## src/rtl/mem_arb_pkg.sv

```systemverilog
// Shared types and constants for the memory-port arbiters: FSM state encoding,
// data-memory window and the wait-counter width.
package mem_arb_pkg;

    typedef enum logic [1:0] {
        IDLE   = 2'd0,
        ACCESS = 2'd1,
        RESP   = 2'd2
    } arb_state_t;

    localparam logic [31:0] DMEM_BASE = 32'h1001_0000;
    localparam logic [31:0] DMEM_SIZE = 32'h0000_1000;
    localparam int          WAIT_W    = 4;

    // Window must not cross 2^32, so a plain 32-bit compare is exact.
    function automatic logic addr_bad(input logic [31:0] addr,
                                      input logic [31:0] base,
                                      input logic [31:0] size);
        return (addr < base) || (addr >= base + size) || (addr[1:0] != 2'b00);
    endfunction

endpackage

```

## src/rtl/rr_pick2.sv

```systemverilog
// Combinational two-way round-robin picker: a lone request wins outright,
// a tie goes to the port that was not granted last time.
module rr_pick2 (
    input  logic [1:0] req,
    input  logic       last_grant,
    output logic       grant_valid,
    output logic       grant
);

    assign grant_valid = |req;
    assign grant       = (req == 2'b11) ? ~last_grant : req[1];

endmodule

```

## src/rtl/dmem_port_arbiter.sv

```systemverilog
// Two-requester front end for the single-port data memory: round-robin grant,
// window/alignment check, memory-side access timing and a one-cycle ready pulse.
module dmem_port_arbiter
    import mem_arb_pkg::*;
#(
    parameter logic [31:0] BASE_ADDR   = DMEM_BASE,
    parameter logic [31:0] SIZE_BYTES  = DMEM_SIZE,
    parameter int unsigned WAIT_CYCLES = 0
) (
    input  logic        clock,
    input  logic        clear,
    input  logic        req0,
    input  logic        req1,
    input  logic        we0,
    input  logic        we1,
    input  logic [31:0] addr0,
    input  logic [31:0] addr1,
    input  logic [31:0] wdata0,
    input  logic [31:0] wdata1,
    output logic        ready0,
    output logic        ready1,
    output logic [31:0] rdata,
    output logic        err,
    output logic [31:0] mem_address,
    output logic        mem_write,
    output logic [31:0] mem_write_data,
    input  logic [31:0] mem_read_data,
    output logic        busy
);

    localparam logic [WAIT_W-1:0] WAIT_INIT = WAIT_W'(WAIT_CYCLES);
    // With no wait states the first ACCESS cycle is also the final one.
    localparam logic              NO_WAIT   = (WAIT_CYCLES == 0);

    arb_state_t        state;
    logic              last_grant;
    logic              grant_q;
    logic              we_q;
    logic              bad_q;
    logic [WAIT_W-1:0] wait_cnt;

    logic              grant_valid;
    logic              grant;
    logic              sel_we;
    logic              sel_bad;
    logic [31:0]       sel_addr;
    logic [31:0]       sel_wdata;

    rr_pick2 u_pick (
        .req         ({req1, req0}),
        .last_grant  (last_grant),
        .grant_valid (grant_valid),
        .grant       (grant)
    );

    // NOTE: every output of this block is assigned on every path, so no latch is inferred.
    always_comb begin
        sel_we    = grant ? we1    : we0;
        sel_addr  = grant ? addr1  : addr0;
        sel_wdata = grant ? wdata1 : wdata0;
        sel_bad   = addr_bad(sel_addr, BASE_ADDR, SIZE_BYTES);
    end

    // NOTE: state and outputs use non-blocking assignments so every register samples pre-edge values.
    always_ff @(posedge clock or posedge clear) begin
        if (clear) begin
            state          <= IDLE;
            last_grant     <= 1'b1;
            grant_q        <= 1'b0;
            we_q           <= 1'b0;
            bad_q          <= 1'b0;
            wait_cnt       <= '0;
            ready0         <= 1'b0;
            ready1         <= 1'b0;
            rdata          <= '0;
            err            <= 1'b0;
            mem_address    <= '0;
            mem_write      <= 1'b0;
            mem_write_data <= '0;
        end else begin
            ready0 <= 1'b0;
            ready1 <= 1'b0;
            case (state)
                IDLE: begin
                    if (grant_valid) begin
                        grant_q        <= grant;
                        we_q           <= sel_we;
                        bad_q          <= sel_bad;
                        mem_address    <= sel_addr;
                        mem_write_data <= sel_wdata;
                        mem_write      <= NO_WAIT & sel_we & ~sel_bad;
                        wait_cnt       <= WAIT_INIT;
                        state          <= ACCESS;
                    end
                end
                ACCESS: begin
                    if (wait_cnt == '0) begin
                        mem_write <= 1'b0;
                        rdata     <= (we_q | bad_q) ? '0 : mem_read_data;
                        err       <= bad_q;
                        ready0    <= ~grant_q;
                        ready1    <= grant_q;
                        state     <= RESP;
                    end else begin
                        // Raise the write strobe for the final ACCESS cycle only.
                        if (wait_cnt == WAIT_W'(1)) begin
                            mem_write <= we_q & ~bad_q;
                        end
                        wait_cnt <= wait_cnt - WAIT_W'(1);
                    end
                end
                RESP: begin
                    last_grant <= grant_q;
                    state      <= IDLE;
                end
                default: begin
                    state <= IDLE;
                end
            endcase
        end
    end

    assign busy = (state != IDLE);

endmodule

```

## config.mk

```make
export PLATFORM = asap7
export DESIGN_NAME = dmem_port_arbiter
export DESIGN_NICKNAME = d
export VERILOG_FILES = /design/src/rtl/mem_arb_pkg.sv /design/src/rtl/rr_pick2.sv /design/src/rtl/dmem_port_arbiter.sv
export SDC_FILE = /design/constraint.sdc
export NUM_CORES = 1
export LEC_CHECK = 0
export BUFFER_PORTS_ARGS = -buffer_cell BUFx4_ASAP7_75t_R
export CORE_UTILIZATION = 45
export CORNER = BC
export CTS_CLUSTER_DIAMETER = 50
export DETAILED_ROUTE_END_ITERATION = 7
export PLACE_DENSITY = 0.86
export SLEW_MARGIN = 40
export SYNTH_ARGS = -nofsm -noshare
export SYNTH_HDL_FRONTEND = slang
export SYNTH_SLANG_ARGS = --single-unit
```

## constraint.sdc

```tcl
# times in ps, capacitances in fF
create_clock -name clock -period 370 [get_ports clock]
set_input_delay 74 -clock clock [delete_from_list [all_inputs] [get_ports clock]]
set_output_delay 74 -clock clock [all_outputs]
set_load 0.5 [all_outputs]
```

==> flow_metrics.tcl, run 1 <==
set metrics [dict create \
    status "complete, no violations" \
    die_y_microns 15.8 \
    routed-wl-m4_microns 363 \
    final_cell_mix "275 x BUFx4, 130 x AND2x2, 111 x INVx1" \
    worst_pin_slew_ps 153 \
    max_stage_delay_ps 58 \
    dieWidth_microns 15.8 \
    holdPathStages 1 \
    mostFrequentLayoutCell "BUFx4" \
    hold_viol 0 \
    min_to "mem_write" \
    synth_seq_area_share 0.489 \
    crit_arrival_ps 284 \
    ys.flop_type "DFFASRHQNx1" \
    r2r_start "state[1]" \
    firstDrtPassIters 3 \
    ioPinCount 267 \
    n_fill_cell 977 \
    grt_pass1_vias 6598 \
    grt_first_pass_wirelength_microns 3280 \
    final_nets 1166 \
    p_leak_nw 69.7 \
    clk_latency_ps 51 \
    drt_iter0_markers 168 \
    grt_max_degree 70 \
    rsz0062_at_grt "no" \
    max_freq_mhz 4050 \
    critical_path.slowest_cell "DFFASRHQNx1" \
    min_from "mem_write" \
    maxCapViolations 0 \
    dp_slack_ps 96.9 \
    vias 6906 \
    m3_length_microns 901 \
    ys_top_cells_by_area "DFFASRHQNx1 49%, AND2x2 13%, OA21x2 8.4%, OR3x1 6.9%, INVx1 5.7%" \
    cts_resized 0 \
    cp-end-kind "register" \
    worstPathRequired_ps 407 \
    cts_buffers 9 \
    cp_max_fo 36 \
    detail-route-antenna-nets 0 \
    finalMaxSlewViolations 0 \
    post-cts-setup-buffers 0 \
    gp_congestion 0.575 \
    synth_largest_area_cell "DFFASRHQNx1" \
    num_antenna_cells 0 \
    ys_types 28 \
    crit_chain "AND2x4, AND4x2, NAND2x2, INVx5, AND3x1, AO21x2" \
    clockRootBuffer "BUFx4" \
    drt-wirelength-per-cell_microns 1.91 \
    synth_seq_cells 110 \
    drive_gt1_frac 0.522 \
    crit_type "reg2reg" \
    timing.final.ws_setup_ps 123 \
    dp_hpwl_microns 1650 \
    htreeDepth 3 \
    routed_via_density 6.25 \
    synth-warning-count 1 \
    fin_crit_sh 0.668 \
    core_area_sq_um 185 \
    wirelength_m2_microns 692 \
    syn_avg_cell_area_sq_um 0.133 \
    synthCells 644 \
    p_per_area_nw_per_um2 16800 \
    synth_top_area_share 0.489 \
    grt_overflow_total 0 \
    fin_setup_tns_ps 0 \
    route.detailed.drc 0 \
    async_flop_share 1.00 \
    clockBufferDepth 2 \
    clkTransAtPathRegs_ps 25 \
    start_util 0.461 \
    cts_tree "built" \
    maxSlewHeadroom 0.522 \
    reg2reg_depth 6 \
    r2r_slack_ps 123 \
    cts_hold_buf 0 \
    cp-start-kind "register" \
    fin_crit_ps 247 \
    rows 50 \
    fp.dieArea_sq_um 249 \
    wl_microns 2110 \
    cts_num_sinks 110 \
    area_delta_synth_final_pct 41.0 \
    grt_use_total 0.103 \
    min_path_type "reg2reg" \
    rr_endpoint "rdata[19]" \
    port_buffers 266 \
    netlist_area_sq_um 85.4 \
    setup_viol 0 \
    ir_drop_mv 4.88 \
    finClkSkew_ps 4.76 \
]
## power by group
group | internal (mW) | switching, mW | total [mW]
Combinational | 0.624 | 0.447 | 1.07
Clock | 0.0910 | 0.164 | 0.255
Sequential | 0.625 | 0.0676 | 0.692
Total | 1.34 | 0.678 | 2.02
## sequential cells by signal (all words and copies together) (netlist names)
name            flops
bad_q               1
err                 1
grant_q             1
last_grant          1
mem_address        32
mem_write           1
mem_write_data     32
rdata              32
ready0              1
ready1              1
state               2
wait_cnt            4
we_q                1
## critical path, delay by kind of cell (launching register included)
family / cells / cell delay, ps
DFF: 1 / 58
buffers and inverters: 1 / 39
AOI/OAI and AO/OA: 1 / 13
and+or+nand+nor: 4 / 111
## kinds of logic after synthesis
| group | synth area share |
|---|---|
| AND/OR/NAND/NOR | 0.271 |
| other | 0.000512 |
| flip-flops | 0.489 |
| buffers and inverters | 0.0969 |
| AO/OA/AOI/OAI | 0.143 |
## through the flow
| stage | utilization | cells | cell area (sq um) | power (mW) | hold slack, ps |
|---|---|---|---|---|---|
| after global placement | 0.637 | 1089 | 118 | 1.77 | 39.1 |
| final | 0.650 | 1105 | 120 | 2.02 | 39.7 |
| after global routing | 0.650 | 1105 | 120 | 2.09 | 41.3 |
| after detailed placement | 0.637 | 1089 | 118 | 1.78 | 39.5 |
| after CTS | 0.650 | 1105 | 120 | 2.03 | 39.6 |
| after floorplan | - | 753 | 90.1 | 1.43 | 37.2 |
## routing by layer
metal / track usage / part of all wire / vias to the layer above
M1: - / - / 2637
M4: 0.0611 / 0.17 / 141
M6: 0 / 0 / 0
M3: 0.182 / 0.43 / 554
M7: 0 / 0 / -
M2: 0.225 / 0.33 / 3574
M5: 0.0449 / 0.071 / 0
## area by class of cell
cell class	count	area [sq um]	area share
inverter	114	5.07	0.0422
tie	110	4.81	0.0400
multi-input combinational	380	35.3	0.294
timing repair buffer	275	28.1	0.234
tap	100	2.92	0.0242
sequential	110	41.7	0.346
clock inverter	6	1.24	0.0103
clock buffer	10	1.15	0.00957
## synth_stat cells (3+ instances only)
library cell and count:
AO21x1 14, AO21x2 26, NOR2x1 6, OR3x1 67, BUFx2 34, OAI21x1 3
AND2x2 130, NAND2x1 5, DFFASRHQNx1 110, AND3x1 36, OR4x1 13, INVx1 112
OA21x2 70
## worst max path at each step
stage	start	to	slack (ps)
floorplan	clear	last_grant	9
global placement	req0	mem_write_data[18]	100
detailed placement	req0	mem_write_data[19]	97
CTS	state[0]	rdata[5]	126
global route	state[0]	rdata[5]	114
finish	state[1]	rdata[19]	123
Power figures use the tool's default switching activity.
==> inputs of run 2 (changes only) <==
- PLACE_DENSITY: 0.86 -> 0.83
- clock period: 370 -> 250 ps (I/O delays scaled with it)
==> run 2 against run 1 <==
- clock-buffer cell count up 1
- combinational power up 49%
- power up 49%
- die area unchanged
- non-clock buffer count up 5
- via count up 0.52%
- first-iteration DRC count down 10%
- critical endpoint is now busy
==> flow_metrics.tcl, run 2 (synthesized netlist as in run 1, its figures left out) <==
set metrics [dict create \
    cp-end-kind "output port" \
    p_int_mw 2.01 \
    grt_pass1_vias 6561 \
    comb_power_share 0.530 \
    final_cell_mix "275 x BUFx4, 130 x AND2x2, 111 x INVx1" \
    dieWidth_microns 15.8 \
    ir_drop_mv 6.87 \
    fin_setup_tns_ps 0 \
    finalMaxSlewViolations 0 \
    p_leak_nw 70.4 \
    grt_overflow_total 0 \
    grt_use_total 0.104 \
    vias 6942 \
    clkTransAtPathRegs_ps 24 \
    area_delta_synth_final_pct 41.1 \
    wl_microns 2120 \
    cp-start-kind "register" \
    drive_gt1_frac 0.525 \
    status "complete, no violations" \
    start_util 0.461 \
    worstSetupStartpoint "state[1]" \
    min_path_type "in2reg" \
    drt-wirelength-per-cell_microns 1.91 \
    critical_path.slowest_cell "DFFASRHQNx1" \
    cts_buffers 9 \
    post-cts-setup-buffers 0 \
    rows 50 \
    num_antenna_cells 0 \
    top_layer "M5" \
    port_buffers 266 \
    top_regs "mem_address x32, mem_write_data x32, rdata x32" \
    timing.hold.ws_ps 23.1 \
    clk_latency_ps 50 \
    cp_num_buf_inv 2 \
    rsz0062_at_grt "no" \
    setup_viol 0 \
    routed-wl-m4_microns 351 \
    gp_congestion 0.558 \
    worst_pin_slew_ps 117 \
    cts_resized 0 \
    drt_iter0_markers 151 \
    swShare 0.332 \
    core_area_sq_um 185 \
    min_from "mem_read_data[0]" \
    final_nets 1171 \
    grt_max_degree 70 \
    route.detailed.drc 0 \
    clockRootBuffer "BUFx4" \
    crit_chain "AND2x2, INVx1, BUFx4" \
    htreeDepth 3 \
    p_seq_frac 0.341 \
    worstPathRequired_ps 200 \
    switchingPower_mw 0.997 \
    cp_max_fo 5 \
    fp.dieArea_sq_um 249 \
    die_y_microns 15.8 \
    clockBufferDepth 2 \
    routed_via_density 6.25 \
    fin_crit_sh 0.851 \
    dp_hpwl_microns 1630 \
    fin_crit_ps 213 \
    detail-route-antenna-nets 0 \
    clockPowerShare 0.129 \
    r2r_start "last_grant" \
    m3_length_microns 875 \
    max_freq_mhz 4700 \
    mostFrequentLayoutCell "BUFx4" \
    firstDrtPassIters 3 \
    p_per_area_nw_per_um2 25000 \
    hold_viol 0 \
    maxCapViolations 0 \
    cts_hold_buf 0 \
    crit_type "reg2out" \
    path_delay_family "flip-flops" \
    cts_num_sinks 110 \
    finClkSkew_ps 3.97 \
    max_stage_delay_ps 58 \
    ioPinCount 267 \
    cts_tree "built" \
    grt_first_pass_wirelength_microns 3300 \
    crit_arrival_ps 163 \
    maxSlewHeadroom 0.634 \
    wirelength_m2_microns 740 \
]
[run 2: path summary, 6_finish.rpt]
check / endpoint / slack (ps) / depth (start not counted)
max in group asynchronous: rdata[5] / 154 / 3
setup reg to reg: mem_write_data[24] / 43 / 5
hold reg to reg: mem_write / 42 / 1
min in group asynchronous: rdata[25] / 24 / 2
hold / removal: rdata[0] / 23 / 3
setup / recovery: busy / 37 / 3
[run 2: metal layers]
layer,up-vias,global-route usage
M1,2647,-
M2,3651,0.234
M3,501,0.176
M4,143,0.0625
M5,0,0.0458
M6,0,0
M7,-,0
[run 2: cell type report]
type / count / area (sq um)
well taps: 100 / 2.92
fillers: 1026 / 64.7
flip-flops and latches: 110 / 41.7
inverters: 114 / 5.07
multi-input cells: 380 / 35.3
tie cells: 110 / 4.81
clock buffers: 11 / 1.39
clock inverters: 5 / 0.467
repair buffers: 280 / 28.7
[run 2: worst register-to-register path: stages, from the launching register on]
cell         delay, ps
DFFASRHQNx1         56
OAI21x1             46
BUFx6f              30
AND2x2              36
OR3x1               11
OA21x2              16
[run 2: stage by stage]
step                      area, sq um  utilization  setup slack [ps]  power [mW]  instances
after global routing              120        0.650              33.0        3.11       1110
after floorplan                  90.1            -              54.1        2.11        753
final                             120        0.650              37.2        3.01       1110
after global placement            119        0.640              39.4        2.63       1094
after CTS                         120        0.650              38.0        3.02       1110
after detailed placement          119        0.640              35.8        2.64       1094
[run 2: power groups by stage]
stage | Combinational [mW] | Clock (mW) | Sequential (mW)
2_1_floorplan | 1.08 | 0 | 1.03
3_3_place_gp | 1.59 | 0 | 1.04
3_5_place_dp | 1.60 | 0 | 1.04
4_1_cts | 1.60 | 0.393 | 1.02
5_1_grt | 1.67 | 0.411 | 1.03
6_report | 1.59 | 0.388 | 1.02
==> inputs of run 3 (changes only) <==
- CTS_BUF_LIST: unset -> BUFx4_ASAP7_75t_R BUFx8_ASAP7_75t_R BUFx16f_ASAP7_75t_R
- SYNTH_HIERARCHICAL: unset -> 1
- SYNTH_MINIMUM_KEEP_SIZE: unset -> 0
==> run 3 against run 2 <==
- cell count did not move
- die area rose by 0.71%
- sequential power up 9%
- clock-buffer cell count shrank 2
- sequential share of layout area down 0.39 points
- register-to-register slack got worse by 8 ps
- utilization rose by 0.48 points
- non-clock buffer count stayed put
- hold slack worse by 19 ps
==> flow_metrics.tcl, run 3 <==
set metrics [dict create \
    rows 50 \
    final_nets 1171 \
    finClkSkew_ps 4.81 \
    swShare 0.383 \
    routed-wl-m4_microns 352 \
    clockBufferDepth 2 \
    worstSetupStartpoint "last_grant" \
    vias 6979 \
    grt_use_total 0.105 \
    ir_drop_mv 7.20 \
    cp-start-kind "register" \
    drt-wirelength-per-cell_microns 1.92 \
    worst_pin_slew_ps 92.0 \
    p_int_mw 1.82 \
    htreeDepth 3 \
    firstDrtPassIters 4 \
    crit_end "mem_write_data[20]" \
    n_fill_cell 980 \
    area_delta_synth_final_pct 41.5 \
    switchingPower_mw 1.13 \
    cts_resized 0 \
    synth_seq_area_share 0.485 \
    min_path_type "in2async" \
    drive_gt1_frac 0.406 \
    p_leak_nw 64.6 \
    clkTransAtPathRegs_ps 26 \
    async_flop_share 1.00 \
    routed_via_density 6.29 \
    timing.final.ws_setup_ps 35.0 \
    r2r_start "last_grant" \
    yosysMostFrequentCell "INVx1" \
    worstPathRequired_ps 287 \
    synth_seq_cells 110 \
    fp.dieArea_sq_um 251 \
    reg2reg_depth 7 \
    detail-route-antenna-nets 0 \
    drt_iter0_markers 205 \
    rsz0062_at_grt "no" \
    cts_tree "built" \
    route.detailed.drc 0 \
    dp_slack_ps 31.5 \
    fin_crit_ps 215 \
    setup_viol 0 \
    p_per_area_nw_per_um2 24200 \
    cp-end-kind "register" \
    ys_top_cells_by_area "DFFASRHQNx1 48%, AOI21x1 8.8%, INVx1 8.8%, OA211x2 8.7%, NAND2x1 7.2%" \
    clockPowerShare 0.130 \
    start_util 0.463 \
    maxSlewHeadroom 0.713 \
    core_area_sq_um 186 \
    grt_pass1_vias 6710 \
    p_seq_frac 0.377 \
    final_cell_mix "275 x BUFx4, 172 x INVx1, 110 x DFFASRHQNx1, 110 x TIEHIx1, 71 x NAND2x1" \
    dp_hpwl_microns 1690 \
    crit_type "reg2reg" \
    hold_viol 0 \
    die_y_microns 15.8 \
    clockRootBuffer "BUFx4" \
    post-cts-setup-buffers 0 \
    fin_crit_sh 0.860 \
    ioPinCount 267 \
    dieWidth_microns 15.8 \
    synth_top_area_share 0.485 \
    grt_max_degree 67 \
    top_regs "mem_address x32, mem_write_data x32, rdata x32" \
    comb_power_share 0.494 \
    r2r_slack_ps 35 \
    synthCells 645 \
    gp_congestion 0.563 \
    cts_num_sinks 110 \
    netlist_area_sq_um 86.1 \
    ys.flop_type "DFFASRHQNx1" \
    clk_latency_ps 52 \
    fin_setup_tns_ps 0 \
    m3_length_microns 929 \
    rr_endpoint "mem_write_data[20]" \
    maxCapViolations 0 \
    crit_arrival_ps 252 \
    syn_avg_cell_area_sq_um 0.133 \
    cts_hold_buf 0 \
    wirelength_m2_microns 675 \
    synthTopCellsByCount "173 x INVx1, 110 x DFFASRHQNx1, 71 x NAND2x1" \
    grt_overflow_total 0 \
    wl_microns 2130 \
    finalMaxSlewViolations 0 \
    num_antenna_cells 0 \
    ys_types 32 \
    grt_first_pass_wirelength_microns 3330 \
    synth_largest_area_cell "DFFASRHQNx1" \
    status "complete, no violations" \
    cts_buffers 9 \
    mostFrequentLayoutCell "BUFx4" \
    synth-warning-count 33 \
    port_buffers 266 \
    max_freq_mhz 4650 \
    cp_max_fo 36 \
]
## run 3: changes by cell type after synthesis, moves of 61 or more
cell	change
AOI21x1	+63
NAND2x1	+66
OA21x2	-64
AND2x2	-126
OR3x1	-63
INVx1	+61
OA211x2	+63
## run 3: worst min path at each step
stage	startpoint	end	slack, ps	depth (start not counted)
after floorplan	mem_address[26]	mem_address[26]	38	1
after global placement	mem_address[2]	mem_address[2]	39	1
after detailed placement	mem_write_data[23]	mem_write_data[23]	39	1
after CTS	clear	mem_write_data[25]	3	2
after global routing	clear	mem_write_data[25]	1	2
final	clear	mem_write_data[25]	4	2
## run 3: kinds of logic (layout without fill, tap and decap cells)
logic type | Yosys count | count (layout) | share of synthesized area
AOI/OAI and AO/OA | 180 | 180 | 0.237
buffers and inverters | 216 | 472 | 0.131
DFF | 110 | 110 | 0.485
other | 1 | 110 | 0.000508
and+or+nand+nor | 138 | 138 | 0.147
## run 3: final cells by class
type                       count  area, sq um  share of cell area
tie                          110         4.81              0.0395
sequential                   110         41.7               0.342
tap                          100         2.92              0.0239
clock buffer                   9        0.919             0.00754
inverter                     176         7.80              0.0640
multi-input combinational    318         33.1               0.271
clock inverter                 7         1.87              0.0153
timing repair buffer         280         28.7               0.236
## run 3: through the flow
step                      area [sq um]  power [mW]  utilization  hold WS (ps)  instances
after global routing               122        3.05        0.655         0.956       1110
after floorplan                   90.8        2.06            -          38.0        754
after detailed placement           119        2.59        0.640          39.3       1094
after global placement             119        2.58        0.640          39.2       1094
after CTS                          122        2.96        0.655          2.53       1110
final                              122        2.94        0.655          3.99       1110
## run 3: metal layers
layer,global-route usage,share of wire
M7,0,0
M6,0,0
M5,0.0530,0.079
M4,0.0564,0.17
M3,0.191,0.44
M2,0.220,0.32
## run 3: power groups by stage
stage	logic, mW	clock network [mW]	registers (mW)
2_1_floorplan	0.963	0	1.10
3_3_place_gp	1.45	0	1.13
3_5_place_dp	1.46	0	1.13
4_1_cts	1.46	0.386	1.11
5_1_grt	1.52	0.405	1.12
6_report	1.45	0.382	1.11
## run 3: critical path: stages (launching register included)
cell and delay [ps]:
DFFASRHQNx1 46, INVx1 9, AOI21x1 13, BUFx6f 21, BUFx3 39, NAND2x1 9
OA211x2 29, AOI21x1 9
